[config.mk]
export PLATFORM = asap7
export DESIGN_NAME = mag_sqrt_sched
export DESIGN_NICKNAME = d
export VERILOG_FILES = /design/src/rtl/mag_sqrt_sched.sv
export SDC_FILE = /design/constraint.sdc
export NUM_CORES = 1
export LEC_CHECK = 0
export BUFFER_PORTS_ARGS = -buffer_cell BUFx4_ASAP7_75t_R
export CORE_ASPECT_RATIO = 2
export CORE_UTILIZATION = 56
export CORNER = TC
export CTS_BUF_LIST = BUFx4_ASAP7_75t_R BUFx8_ASAP7_75t_R BUFx16f_ASAP7_75t_R
export CTS_CLUSTER_DIAMETER = 50
export CTS_CLUSTER_SIZE = 10
export DETAILED_ROUTE_END_ITERATION = 8
export PLACE_DENSITY = 0.79
export REMOVE_ABC_BUFFERS = 1
export SYNTH_ARGS = -nofsm -noshare
export SYNTH_HDL_FRONTEND = slang
export SYNTH_SLANG_ARGS = --single-unit
[constraint.sdc]
# times in ps, capacitances in fF
create_clock -name clk -period 820 [get_ports clk]
set_input_delay 164 -clock clk [delete_from_list [all_inputs] [get_ports clk]]
set_output_delay 164 -clock clk [all_outputs]
set_load 0.5 [all_outputs]
[src/rtl/mag_sqrt_sched.sv]
// mag_sqrt_sched
//   Round-robin scheduler and sequencer for one shared iterative magnitude
//   engine. Grants one of NREQ requesters, captures its (x, y) operands,
//   squares and sums them, then extracts floor(sqrt(x*x + y*y)) with a
//   bit-serial restoring square root (one result bit per cycle). The result
//   is held until the consumer accepts it.
//
//   Optional build macro: MAG_ROUND_EN
//     defined   -> result rounded to nearest (root+1 when rem > root)
//     undefined -> result is the floor root
//
// Ports
//   clk        in   clock, all state on rising edge
//   rst_n      in   asynchronous active-low reset
//   req_valid  in   [NREQ]       per-requester request valid
//   req_x      in   [NREQ*DW]    packed X operands, requester i at [i*DW +: DW]
//   req_y      in   [NREQ*DW]    packed Y operands, same packing
//   req_ready  out  [NREQ]       one-hot grant, only in IDLE
//   res_valid  out               result valid
//   res_ready  in                consumer accepts result
//   res_mag    out  [DW+1]       magnitude result
//   res_id     out  [2]          requester that owns res_mag
//   busy       out               high in any state other than IDLE
module mag_sqrt_sched #(
    parameter int NREQ = 2,
    parameter int DW   = 8
) (
    input  logic                 clk,
    input  logic                 rst_n,
    input  logic [NREQ-1:0]      req_valid,
    input  logic [NREQ*DW-1:0]   req_x,
    input  logic [NREQ*DW-1:0]   req_y,
    output logic [NREQ-1:0]      req_ready,
    output logic                 res_valid,
    input  logic                 res_ready,
    output logic [DW:0]          res_mag,
    output logic [1:0]           res_id,
    output logic                 busy
);

    localparam int unsigned NR = NREQ;
    localparam int          SW = 2 * DW + 2;            // square sum padded to an even width
    localparam int          PW = (NREQ > 1) ? $clog2(NREQ) : 1;
    localparam int          CW = $clog2(DW + 1);

    typedef enum logic [1:0] {
        IDLE,
        SQ,
        CALC,
        DONE
    } state_t;

    state_t          state_q, state_d;
    logic [PW-1:0]   rr_ptr_q, rr_ptr_d;
    logic [DW-1:0]   x_q, x_d;
    logic [DW-1:0]   y_q, y_d;
    logic [1:0]      id_q, id_d;
    logic [SW-1:0]   s_q, s_d;
    logic [DW:0]     root_q, root_d;
    logic [DW+1:0]   rem_q, rem_d;
    logic [CW-1:0]   cnt_q, cnt_d;
    logic            res_valid_q, res_valid_d;
    logic [DW:0]     res_mag_q, res_mag_d;

    logic [NREQ-1:0] grant;
    logic [1:0]      win_idx;
    logic            found;
    logic [SW-1:0]   sq_sum;
    logic [DW+3:0]   shifted;
    logic [DW+4:0]   trial;
    logic [1:0]      unused_trial_bits;
    logic [DW:0]     mag_final;

    // Round-robin search: first pass covers rr_ptr..NREQ-1, second pass wraps
    // to 0..rr_ptr-1. Grant is suppressed while reset is asserted.
    always_comb begin
        grant   = '0;
        win_idx = '0;
        found   = 1'b0;
        if (state_q == IDLE && rst_n) begin
            for (int unsigned k = 0; k < NR; k++) begin
                if (!found && k >= 32'(rr_ptr_q) && req_valid[k]) begin
                    found    = 1'b1;
                    grant[k] = 1'b1;
                    win_idx  = 2'(k);
                end
            end
            for (int unsigned k = 0; k < NR; k++) begin
                if (!found && k < 32'(rr_ptr_q) && req_valid[k]) begin
                    found    = 1'b1;
                    grant[k] = 1'b1;
                    win_idx  = 2'(k);
                end
            end
        end
    end

    // Datapath helpers for the square and one restoring-sqrt step.
    always_comb begin
        sq_sum  = SW'(x_q) * SW'(x_q) + SW'(y_q) * SW'(y_q);
        shifted = {rem_q, s_q[SW-1 -: 2]};
        trial   = {1'b0, shifted} - {2'b00, root_q, 2'b01};
        // rem never exceeds 2*root, so a non-negative trial fits rem's width.
        unused_trial_bits = trial[DW+3:DW+2];
`ifdef MAG_ROUND_EN
        mag_final = ({1'b0, root_q} < rem_q) ? root_q + (DW+1)'(1) : root_q;
`else
        mag_final = root_q;
`endif
    end

    always_comb begin
        state_d     = state_q;
        rr_ptr_d    = rr_ptr_q;
        x_d         = x_q;
        y_d         = y_q;
        id_d        = id_q;
        s_d         = s_q;
        root_d      = root_q;
        rem_d       = rem_q;
        cnt_d       = cnt_q;
        res_valid_d = res_valid_q;
        res_mag_d   = res_mag_q;

        case (state_q)
            IDLE: begin
                if (found) begin
                    x_d     = req_x[int'(win_idx) * DW +: DW];
                    y_d     = req_y[int'(win_idx) * DW +: DW];
                    id_d    = win_idx;
                    rr_ptr_d = (win_idx == 2'(NR - 1)) ? '0 : PW'(win_idx + 2'd1);
                    state_d = SQ;
                end
            end
            SQ: begin
                s_d     = sq_sum;
                root_d  = '0;
                rem_d   = '0;
                cnt_d   = CW'(DW);
                state_d = CALC;
            end
            CALC: begin
                s_d = {s_q[SW-3:0], 2'b00};
                if (!trial[DW+4]) begin
                    rem_d  = trial[DW+1:0];
                    root_d = {root_q[DW-1:0], 1'b1};
                end else begin
                    rem_d  = shifted[DW+1:0];
                    root_d = {root_q[DW-1:0], 1'b0};
                end
                if (cnt_q == '0) begin
                    state_d = DONE;
                end else begin
                    cnt_d = cnt_q - CW'(1);
                end
            end
            DONE: begin
                // First DONE cycle registers the final (optionally rounded)
                // result; res_valid rises together with it.
                if (!res_valid_q) begin
                    res_mag_d   = mag_final;
                    res_valid_d = 1'b1;
                end else if (res_ready) begin
                    res_valid_d = 1'b0;
                    state_d     = IDLE;
                end
            end
            default: state_d = IDLE;
        endcase
    end

    always_ff @(posedge clk or negedge rst_n) begin
        if (!rst_n) begin
            state_q     <= IDLE;
            rr_ptr_q    <= '0;
            x_q         <= '0;
            y_q         <= '0;
            id_q        <= '0;
            s_q         <= '0;
            root_q      <= '0;
            rem_q       <= '0;
            cnt_q       <= '0;
            res_valid_q <= 1'b0;
            res_mag_q   <= '0;
        end else begin
            state_q     <= state_d;
            rr_ptr_q    <= rr_ptr_d;
            x_q         <= x_d;
            y_q         <= y_d;
            id_q        <= id_d;
            s_q         <= s_d;
            root_q      <= root_d;
            rem_q       <= rem_d;
            cnt_q       <= cnt_d;
            res_valid_q <= res_valid_d;
            res_mag_q   <= res_mag_d;
        end
    end

    assign req_ready = grant;
    assign res_valid = res_valid_q;
    assign res_mag   = res_mag_q;
    assign res_id    = id_q;
    assign busy      = (state_q != IDLE);

endmodule

==> results of run 1 <==
what timing repair did:
item	in CTS	in global routing
endpoints found under the setup margin	0	4
resized for setup	0	0
setup buffers	0	3
registers in the layout, indices dropped and copies added, names as in the netlist, 2 cells and up:
name	cells
cnt_q	4
mag_final	9
rem_q	10
res_mag	9
s_q	18
state_q	2
x_q	8
y_q	8
worst reg2reg max path, delay by kind of cell (launching register included):
family	cells	stage delay [ps]
AND/OR/NAND/NOR	2	57
flip-flops	1	74
adder cells (fa/ha/maj)	6	354
AO/OA/AOI/OAI	4	131
XOR/XNOR	1	21
buffers and inverters	6	130
cell families (layout without fill, tap and decap cells):
group	after synthesis	count (layout)	share of synthesized area
compound gates	192	192	0.212
xor+xnor	75	75	0.117
fa+ha+maj	85	85	0.150
buf+inv	197	253	0.0963
flops	71	71	0.261
other cells	2	72	0.000847
simple gates	190	190	0.164
per-layer routing:
metal,wire (µm),up-vias
M7,0,-
M3,1350,313
M5,118,2
M4,109,66
M1,-,2677
M6,0,2
M2,530,4140
metrics by stage:
step                      cells   util
final                      1078  0.646
after CTS                  1075  0.645
after global routing       1078  0.646
after detailed placement   1059  0.636
after global placement     1059  0.636
after floorplan             842      -
worst paths after layout:
path                            start          to  slack (ps)  cells after the start
min in group asynchronous       rst_n  res_mag[1]         107                      1
setup reg to reg               x_q[6]     s_q[16]          39                     19
hold reg to reg            res_mag[0]  res_mag[0]          58                      1
setup / recovery               x_q[6]     s_q[16]          39                     19
max in group asynchronous       rst_n  res_mag[0]         594                      2
hold / removal             res_mag[0]  res_mag[0]          58                      1
cells in the final DEF (no fill, tap or decap), types with 26 or more instances in the layout:
cell type	n
NOR2x1	59
BUFx3	30
INVx1	153
XNOR2x2	53
OA21x2	29
FAx1	59
MAJx2	26
AO21x1	66
AND2x2	31
BUFx4	59
DFFASRHQNx1	71
TIEHIx1	71
NAND2x1	32
final cells by class:
class	instances	area (µm²)	area share
Clock buffer	10	1.09	0.00936
Clock inverter	6	0.539	0.00462
Inverter	157	6.93	0.0593
Multi-Input combinational cell	542	66.4	0.568
Sequential cell	71	26.9	0.230
Tap cell	140	4.08	0.0350
Tie cell	72	3.15	0.0270
Timing Repair Buffer	80	7.73	0.0662
==> results_dict.tcl, run 1 <==
set metrics [dict create \
    path_class "reg2reg" \
    clkSlewWorstSetupHoldPaths_ps 25 \
    drt_first_pass_iters 4 \
    area_delta_synth_final_pct 13.1 \
    ant_nets 0 \
    final_max_slew_viol_count 0 \
    critPathArrivalTime_ps 832 \
    coreArea_um2 181 \
    port-buffer-count 50 \
    yosysSeqAreaShare 0.261 \
    htreeDepth 3 \
    drc_errors 0 \
    setup_viol_count_final 0 \
    cp_data_required_time_ps 870 \
    die_w_um 11.6 \
    synth_top_area_cell "DFFASRHQNx1" \
    ys_ff_latch 71 \
    crit_chain "BUFx3 -> NOR2x1 -> FAx1 -> FAx1 -> FAx1 -> INVx1 -> FAx1 -> INVx1 -> FAx1 -> INVx1 -> FAx1 -> BUFx3 -> XNOR2x1 -> OR4x1 -> OA221x2 -> OA22x2 -> OA211x2 -> AO221x1 -> INVx2" \
    cp_slowest_cell "FAx1" \
    cts_tree "built" \
    max_freq_mhz 1280 \
    final_cell_area_um2 117 \
    rows 70 \
    synth_most_common_cell "INVx1" \
    netlist_area_um2 103 \
    rsz0062_at_grt "false" \
    routabilityCongestion 0.564 \
    clock_latency_ps 67 \
    num-fill-cells 994 \
    dp_hpwl_um 1740 \
    critical_path.most_common_cell "FAx1" \
    synth_top_area_frac 0.261 \
    cts_buffers 9 \
    outcome "completed" \
    cap_violations 0 \
    hold_viol_final 0 \
    min_period_ps 781 \
    ios 52 \
    ys.flop_type "DFFASRHQNx1" \
    synth_cells 812 \
    m3_usage 0.284 \
    drt_iter0_drc 130 \
    dpl_worst_slack_ps 16.4 \
    hp-class "reg2reg" \
    wire_per_inst_um 1.96 \
    critPathCaptureType "flop" \
    start_kind "flop" \
    route.vias.total 7200 \
    cp_num_buf_inv 6 \
    grt_usage 0.108 \
    die_area_um2 246 \
    synth_commonest_cells "INVx1 (153), DFFASRHQNx1 (71), AO21x1 (66)" \
    tns_ps 0 \
    drive_above_1_share 0.350 \
    fin_skew_ps 4.29 \
    drt-total-wl_um 2110 \
    clock-sinks 71 \
    grt-ovfl-total 0 \
    grt_max_degree 45 \
    grt_pass1_wl_um 3380 \
    yosysWarnings 1 \
    setup_ws_ps 38.5 \
    grt_pass1_vias 7277 \
    tightest_slew_ps 173 \
    ys_top_cells_by_area "DFFASRHQNx1 (26%), FAx1 (12%), XNOR2x2 (8.2%)" \
    num_antenna_cells 0 \
    synth.avg_cell_area_um2 0.127 \
    global_route.usage.m2 0.164 \
    cp_top_family "adder cells" \
    worst_hold_slack_ps 57.8 \
    start_util 0.572 \
    m4_usage 0.0183 \
    ys_types 41 \
    die_h_um 21.2 \
    postCtsHoldBufs 0 \
    avgViaCountPerCell 6.68 \
    cpPeakStageDelay_ps 82 \
    dpl-instance-area_um2 115 \
    fin_nets 1029 \
    fin_crit_sh 0.953 \
    postSynth.asyncResetShare 1.00 \
    cp_max_fo 4 \
    cts_root_buf "BUFx4" \
    cts_max_path_buffers 2 \
    slew_headroom 0.460 \
    gr-max-usage-layer "M3" \
]
Power of run 1 is left out: the tool's default activity adds up to more than one toggle a clock period on the data nets, which glitch-free logic cannot reach.
==> run 2: changes to the inputs <==
--- a/config.mk
+++ b/config.mk
@@ -7,6 +7,7 @@
 export LEC_CHECK = 0
 export BUFFER_PORTS_ARGS = -buffer_cell BUFx4_ASAP7_75t_R
 export CORE_ASPECT_RATIO = 2
+export CORE_MARGIN = 1.2
 export CORE_UTILIZATION = 56
 export CORNER = TC
 export CTS_BUF_LIST = BUFx4_ASAP7_75t_R BUFx8_ASAP7_75t_R BUFx16f_ASAP7_75t_R
@@ -14,7 +15,6 @@
 export CTS_CLUSTER_SIZE = 10
 export DETAILED_ROUTE_END_ITERATION = 8
 export PLACE_DENSITY = 0.79
-export REMOVE_ABC_BUFFERS = 1
 export SYNTH_ARGS = -nofsm -noshare
 export SYNTH_HDL_FRONTEND = slang
 export SYNTH_SLANG_ARGS = --single-unit
==> results_dict.tcl, run 2 (synthesized netlist as in run 1, its figures left out) <==
set metrics [dict create \
    outcome "completed" \
    num_antenna_cells 0 \
    whs_endpoint "res_mag[0]" \
    grt_pass1_wl_um 3410 \
    regArea_um2 26.9 \
    fin_crit_sh 0.962 \
    largest_reg_flops 18 \
    clock_latency_ps 65 \
    grt_pass1_vias 7218 \
    die_h_um 21.6 \
    cts_buffers 9 \
    slew_headroom 0.410 \
    clock-sinks 71 \
    fin_skew_ps 4.96 \
    tightest_slew_ps 189 \
    drc_errors 0 \
    critPathCaptureType "flop" \
    route.vias.total 7214 \
    r2r_cells 19 \
    min_from "res_mag[0]" \
    cp_max_fo 10 \
    cap_violations 0 \
    r2r-start "x_q[2]" \
    wire_per_inst_um 1.97 \
    clkSlewWorstSetupHoldPaths_ps 23 \
    hp-class "reg2reg" \
    cp_data_required_time_ps 869 \
    setup_ws_ps 31.1 \
    cts_tree "built" \
    critical_path.most_common_cell "FAx1" \
    critPathArrivalTime_ps 838 \
    coreArea_um2 181 \
    path_class "reg2reg" \
    dpl_worst_slack_ps -14.6 \
    min_period_ps 789 \
    die_w_um 12.0 \
    grt_usage 0.102 \
    area_delta_synth_final_pct 13.0 \
    dp_hpwl_um 1780 \
    htreeDepth 3 \
    ff2ff_setup_slack_ps 31 \
    ant_nets 0 \
    routabilityCongestion 0.554 \
    grt_max_degree 50 \
    final_cell_area_um2 117 \
    drt_first_pass_iters 4 \
    fin_nets 1029 \
    postCtsHoldBufs 0 \
    start_kind "flop" \
    hold_viol_final 0 \
    r2r-end "s_q[16]" \
    dpl-instance-area_um2 115 \
    port-buffer-count 50 \
    cpPeakStageDelay_ps 78 \
    cts_max_path_buffers 2 \
    grt-ovfl-total 0 \
    final_max_slew_viol_count 0 \
    multi_input_area_um2 66.4 \
    setup_viol_count_final 0 \
    avgViaCountPerCell 6.70 \
    rows 70 \
    largestRegisters "s_q x18, rem_q x10" \
    min_path_cells 1 \
    num-fill-cells 978 \
    regMostFlops "s_q" \
    cp_slowest_cell "FAx1" \
    cts_root_buf "BUFx4" \
    die_area_um2 259 \
    drt_iter0_drc 226 \
    start_util 0.572 \
    drt-total-wl_um 2120 \
    max_freq_mhz 1270 \
    layout_commonest_cell "INVx1" \
    crit_chain "BUFx3 -> NOR2x1 -> FAx1 -> FAx1 -> FAx1 -> INVx1 -> FAx1 -> INVx1 -> FAx1 -> INVx1 -> FAx1 -> BUFx3 -> XNOR2x1 -> OR4x1 -> OA221x2 -> OA22x2 -> OA211x2 -> AO221x1 -> INVx2" \
    ios 52 \
    drive_above_1_share 0.349 \
    cts_resized 0 \
    final_cell_mix "INVx1 (153), DFFASRHQNx1 (71), TIEHIx1 (71), AO21x1 (66), BUFx4 (61)" \
]
[run 2: worst max path at each step]
stage	startpoint	endpoint	slack (ps)	cells past startpoint
final	x_q[2]	s_q[16]	31	19
after global routing	x_q[2]	s_q[16]	-4	19
after CTS	x_q[2]	s_q[16]	3	18
after detailed placement	x_q[2]	s_q[16]	-15	18
after global placement	x_q[2]	s_q[16]	0.09	18
after floorplan	x_q[2]	s_q[16]	20	19
[run 2: layer usage]
layer	GRT usage	routed length (µm)	part of all wire	vias to the layer above
M7	0	0	0	-
M6	0	0	0	0
M5	0.0366	91	0.043	0
M4	0.0194	127	0.060	52
M3	0.274	1360	0.64	342
M2	0.156	544	0.26	4145
M1	-	-	-	2675
[run 2: area by class of cell]
type / instances / area share
clock inverters: 3 / 0.00200
well taps: 140 / 0.0350
tie cells: 72 / 0.0270
multi-input cells: 542 / 0.568
repair buffers: 80 / 0.0667
inverters: 157 / 0.0593
clock buffers: 12 / 0.0111
flip-flops and latches: 71 / 0.231
[run 2: per-stage QoR]
stage                     hold WS, ps  cells   util  setup TNS [ps]
final                            59.5   1077  0.646               0
after global routing             63.4   1077  0.646           -3.82
after CTS                        60.4   1070  0.643               0
after detailed placement         60.9   1054  0.634           -14.6
after global placement           59.1   1054  0.634               0
after floorplan                  56.1    882      -               0
[run 2: worst max-delay path, delay by kind of cell (launching register included)]
family / cells / cell delay [ps]
fa+ha+maj: 6 / 345
buf+inv: 6 / 136
compound gates: 4 / 130
flops: 1 / 76
simple gates: 2 / 62
xor+xnor: 1 / 21
[run 2: repair_timing]
item                                    in CTS  in global routing
cloned                                       0                  0
setup buffers                                1                  7
hold endpoints to repair                     0                  0
endpoints found under the setup margin       3                  4
pin swaps                                    1                  5
Power of run 2 is left out for the same reason.
==> run 3: changes to the inputs <==
--- a/config.mk
+++ b/config.mk
@@ -8,13 +8,13 @@
 export BUFFER_PORTS_ARGS = -buffer_cell BUFx4_ASAP7_75t_R
 export CORE_ASPECT_RATIO = 2
 export CORE_MARGIN = 1.2
-export CORE_UTILIZATION = 56
+export CORE_UTILIZATION = 50
 export CORNER = TC
 export CTS_BUF_LIST = BUFx4_ASAP7_75t_R BUFx8_ASAP7_75t_R BUFx16f_ASAP7_75t_R
 export CTS_CLUSTER_DIAMETER = 50
 export CTS_CLUSTER_SIZE = 10
 export DETAILED_ROUTE_END_ITERATION = 8
-export PLACE_DENSITY = 0.79
+export PLACE_DENSITY = 0.72
 export SYNTH_ARGS = -nofsm -noshare
 export SYNTH_HDL_FRONTEND = slang
 export SYNTH_SLANG_ARGS = --single-unit
==> results_dict.tcl, run 3 (synthesized netlist as in run 1, its figures left out) <==
set metrics [dict create \
    start_util 0.512 \
    drt-total-wl_um 2140 \
    port-buffer-count 50 \
    route.vias.total 7103 \
    drive_above_1_share 0.350 \
    outcome "completed" \
    routabilityCongestion 0.556 \
    drc_errors 0 \
    largestRegisters "s_q x18, rem_q x10" \
    tightest_slew_ps 179 \
    cts_root_buf "BUFx4" \
    hp-class "reg2reg" \
    die_h_um 22.7 \
    layout_commonest_cell "INVx1" \
    final_cell_area_um2 117 \
    cts_max_path_buffers 2 \
    drt_iter0_drc 174 \
    drt_first_pass_iters 6 \
    final_cell_mix "INVx1 (153), DFFASRHQNx1 (71), TIEHIx1 (71), AO21x1 (66), BUFx4 (61)" \
    wire_per_inst_um 1.97 \
    grt_usage 0.0943 \
    fin_skew_ps 4.37 \
    final_max_slew_viol_count 0 \
    max_freq_mhz 1280 \
    clkSlewWorstSetupHoldPaths_ps 23 \
    area_delta_synth_final_pct 13.2 \
    regMostFlops "s_q" \
    grt_max_degree 56 \
    grt-ovfl-total 0 \
    largest_reg_flops 18 \
    ant_nets 0 \
    htreeDepth 3 \
    cp_data_required_time_ps 868 \
    grt_pass1_vias 7277 \
    cts_resized 0 \
    min_period_ps 782 \
    die_area_um2 286 \
    cp_max_fo 11 \
    dp_hpwl_um 1790 \
    clock_latency_ps 65 \
    setup_viol_count_final 0 \
    slew_headroom 0.441 \
    num-fill-cells 1142 \
    fin_nets 1031 \
    critPathArrivalTime_ps 830 \
    start_kind "flop" \
    fin_crit_sh 0.954 \
    path_class "reg2reg" \
    cts_buffers 9 \
    avgViaCountPerCell 6.53 \
    die_w_um 12.6 \
    coreArea_um2 202 \
    cap_violations 0 \
    dpl-instance-area_um2 115 \
    hold_viol_final 0 \
    cts_tree "built" \
    grt_pass1_wl_um 3490 \
    critPathCaptureType "flop" \
    num_antenna_cells 0 \
    clock-sinks 71 \
    ios 52 \
    rows 74 \
]
## run 3: changes by cell type in the layout (fill, tap and decap cells not counted), sizes merged
cell,before,now
BUF,92,93
INV,160,161
## run 3: final timing paths
path,start,end,slack (ps),cells after the start
setup / recovery,x_q[5],s_q[16],38,18
hold / removal,res_mag[0],res_mag[0],59,1
hold reg to reg,res_mag[0],res_mag[0],59,1
max in group asynchronous,rst_n,s_q[3],598,2
min in group asynchronous,rst_n,res_mag[0],106,1
setup reg to reg,x_q[5],s_q[16],38,18
## run 3: area by class of cell
class | instances | area, µm² | share of cell area
Clock buffer | 11 | 1.12 | 0.00960
Clock inverter | 4 | 0.277 | 0.00237
Inverter | 157 | 6.93 | 0.0592
Multi-Input combinational cell | 542 | 66.4 | 0.567
Sequential cell | 71 | 26.9 | 0.230
Tap cell | 148 | 4.32 | 0.0369
Tie cell | 72 | 3.15 | 0.0269
Timing Repair Buffer | 82 | 7.90 | 0.0676
## run 3: metal layers
layer  vias up  global-route usage  wire, µm
M5           0              0.0304        76
M6           0                   0         0
M2        4092               0.144       550
M1        2681                   -         -
M7           -                   0         0
M3         284               0.255      1390
M4          46              0.0167       120
## run 3: repair_timing
action / 4_1_cts / 5_1_grt
setup endpoints to repair: 0 / 4
setup buffers: 0 / 6
endpoints found under the hold margin: 0 / 0
hold buffers: 0 / 0
## run 3: worst max-delay path, stage by stage (launching register included)
cell         delay [ps]
DFFASRHQNx1          62
BUFx3                35
NOR2x1               22
FAx1                 54
FAx1                 82
FAx1                 63
INVx1                19
FAx1                 38
INVx1                19
FAx1                 26
INVx1                19
FAx1                100
XNOR2x1              43
OR4x1                43
OA221x2              37
OA22x2               28
OA211x2              32
AO221x1              34
INVx2                 9
## run 3: metrics by stage
stage | std cells | setup slack [ps] | util | setup TNS [ps] | hold WS, ps
5_1_grt | 1087 | -1.07 | 0.580 | -1.07 | 62.2
2_1_floorplan | 882 | 19.9 | - | 0 | 56.1
4_1_cts | 1081 | 1.81 | 0.577 | 0 | 60.0
3_5_place_dp | 1066 | 5.87 | 0.570 | 0 | 60.7
3_3_place_gp | 1066 | 22.5 | 0.570 | 0 | 58.2
6_report | 1087 | 37.9 | 0.580 | 0 | 58.5
Power of run 3 is left out for the same reason.
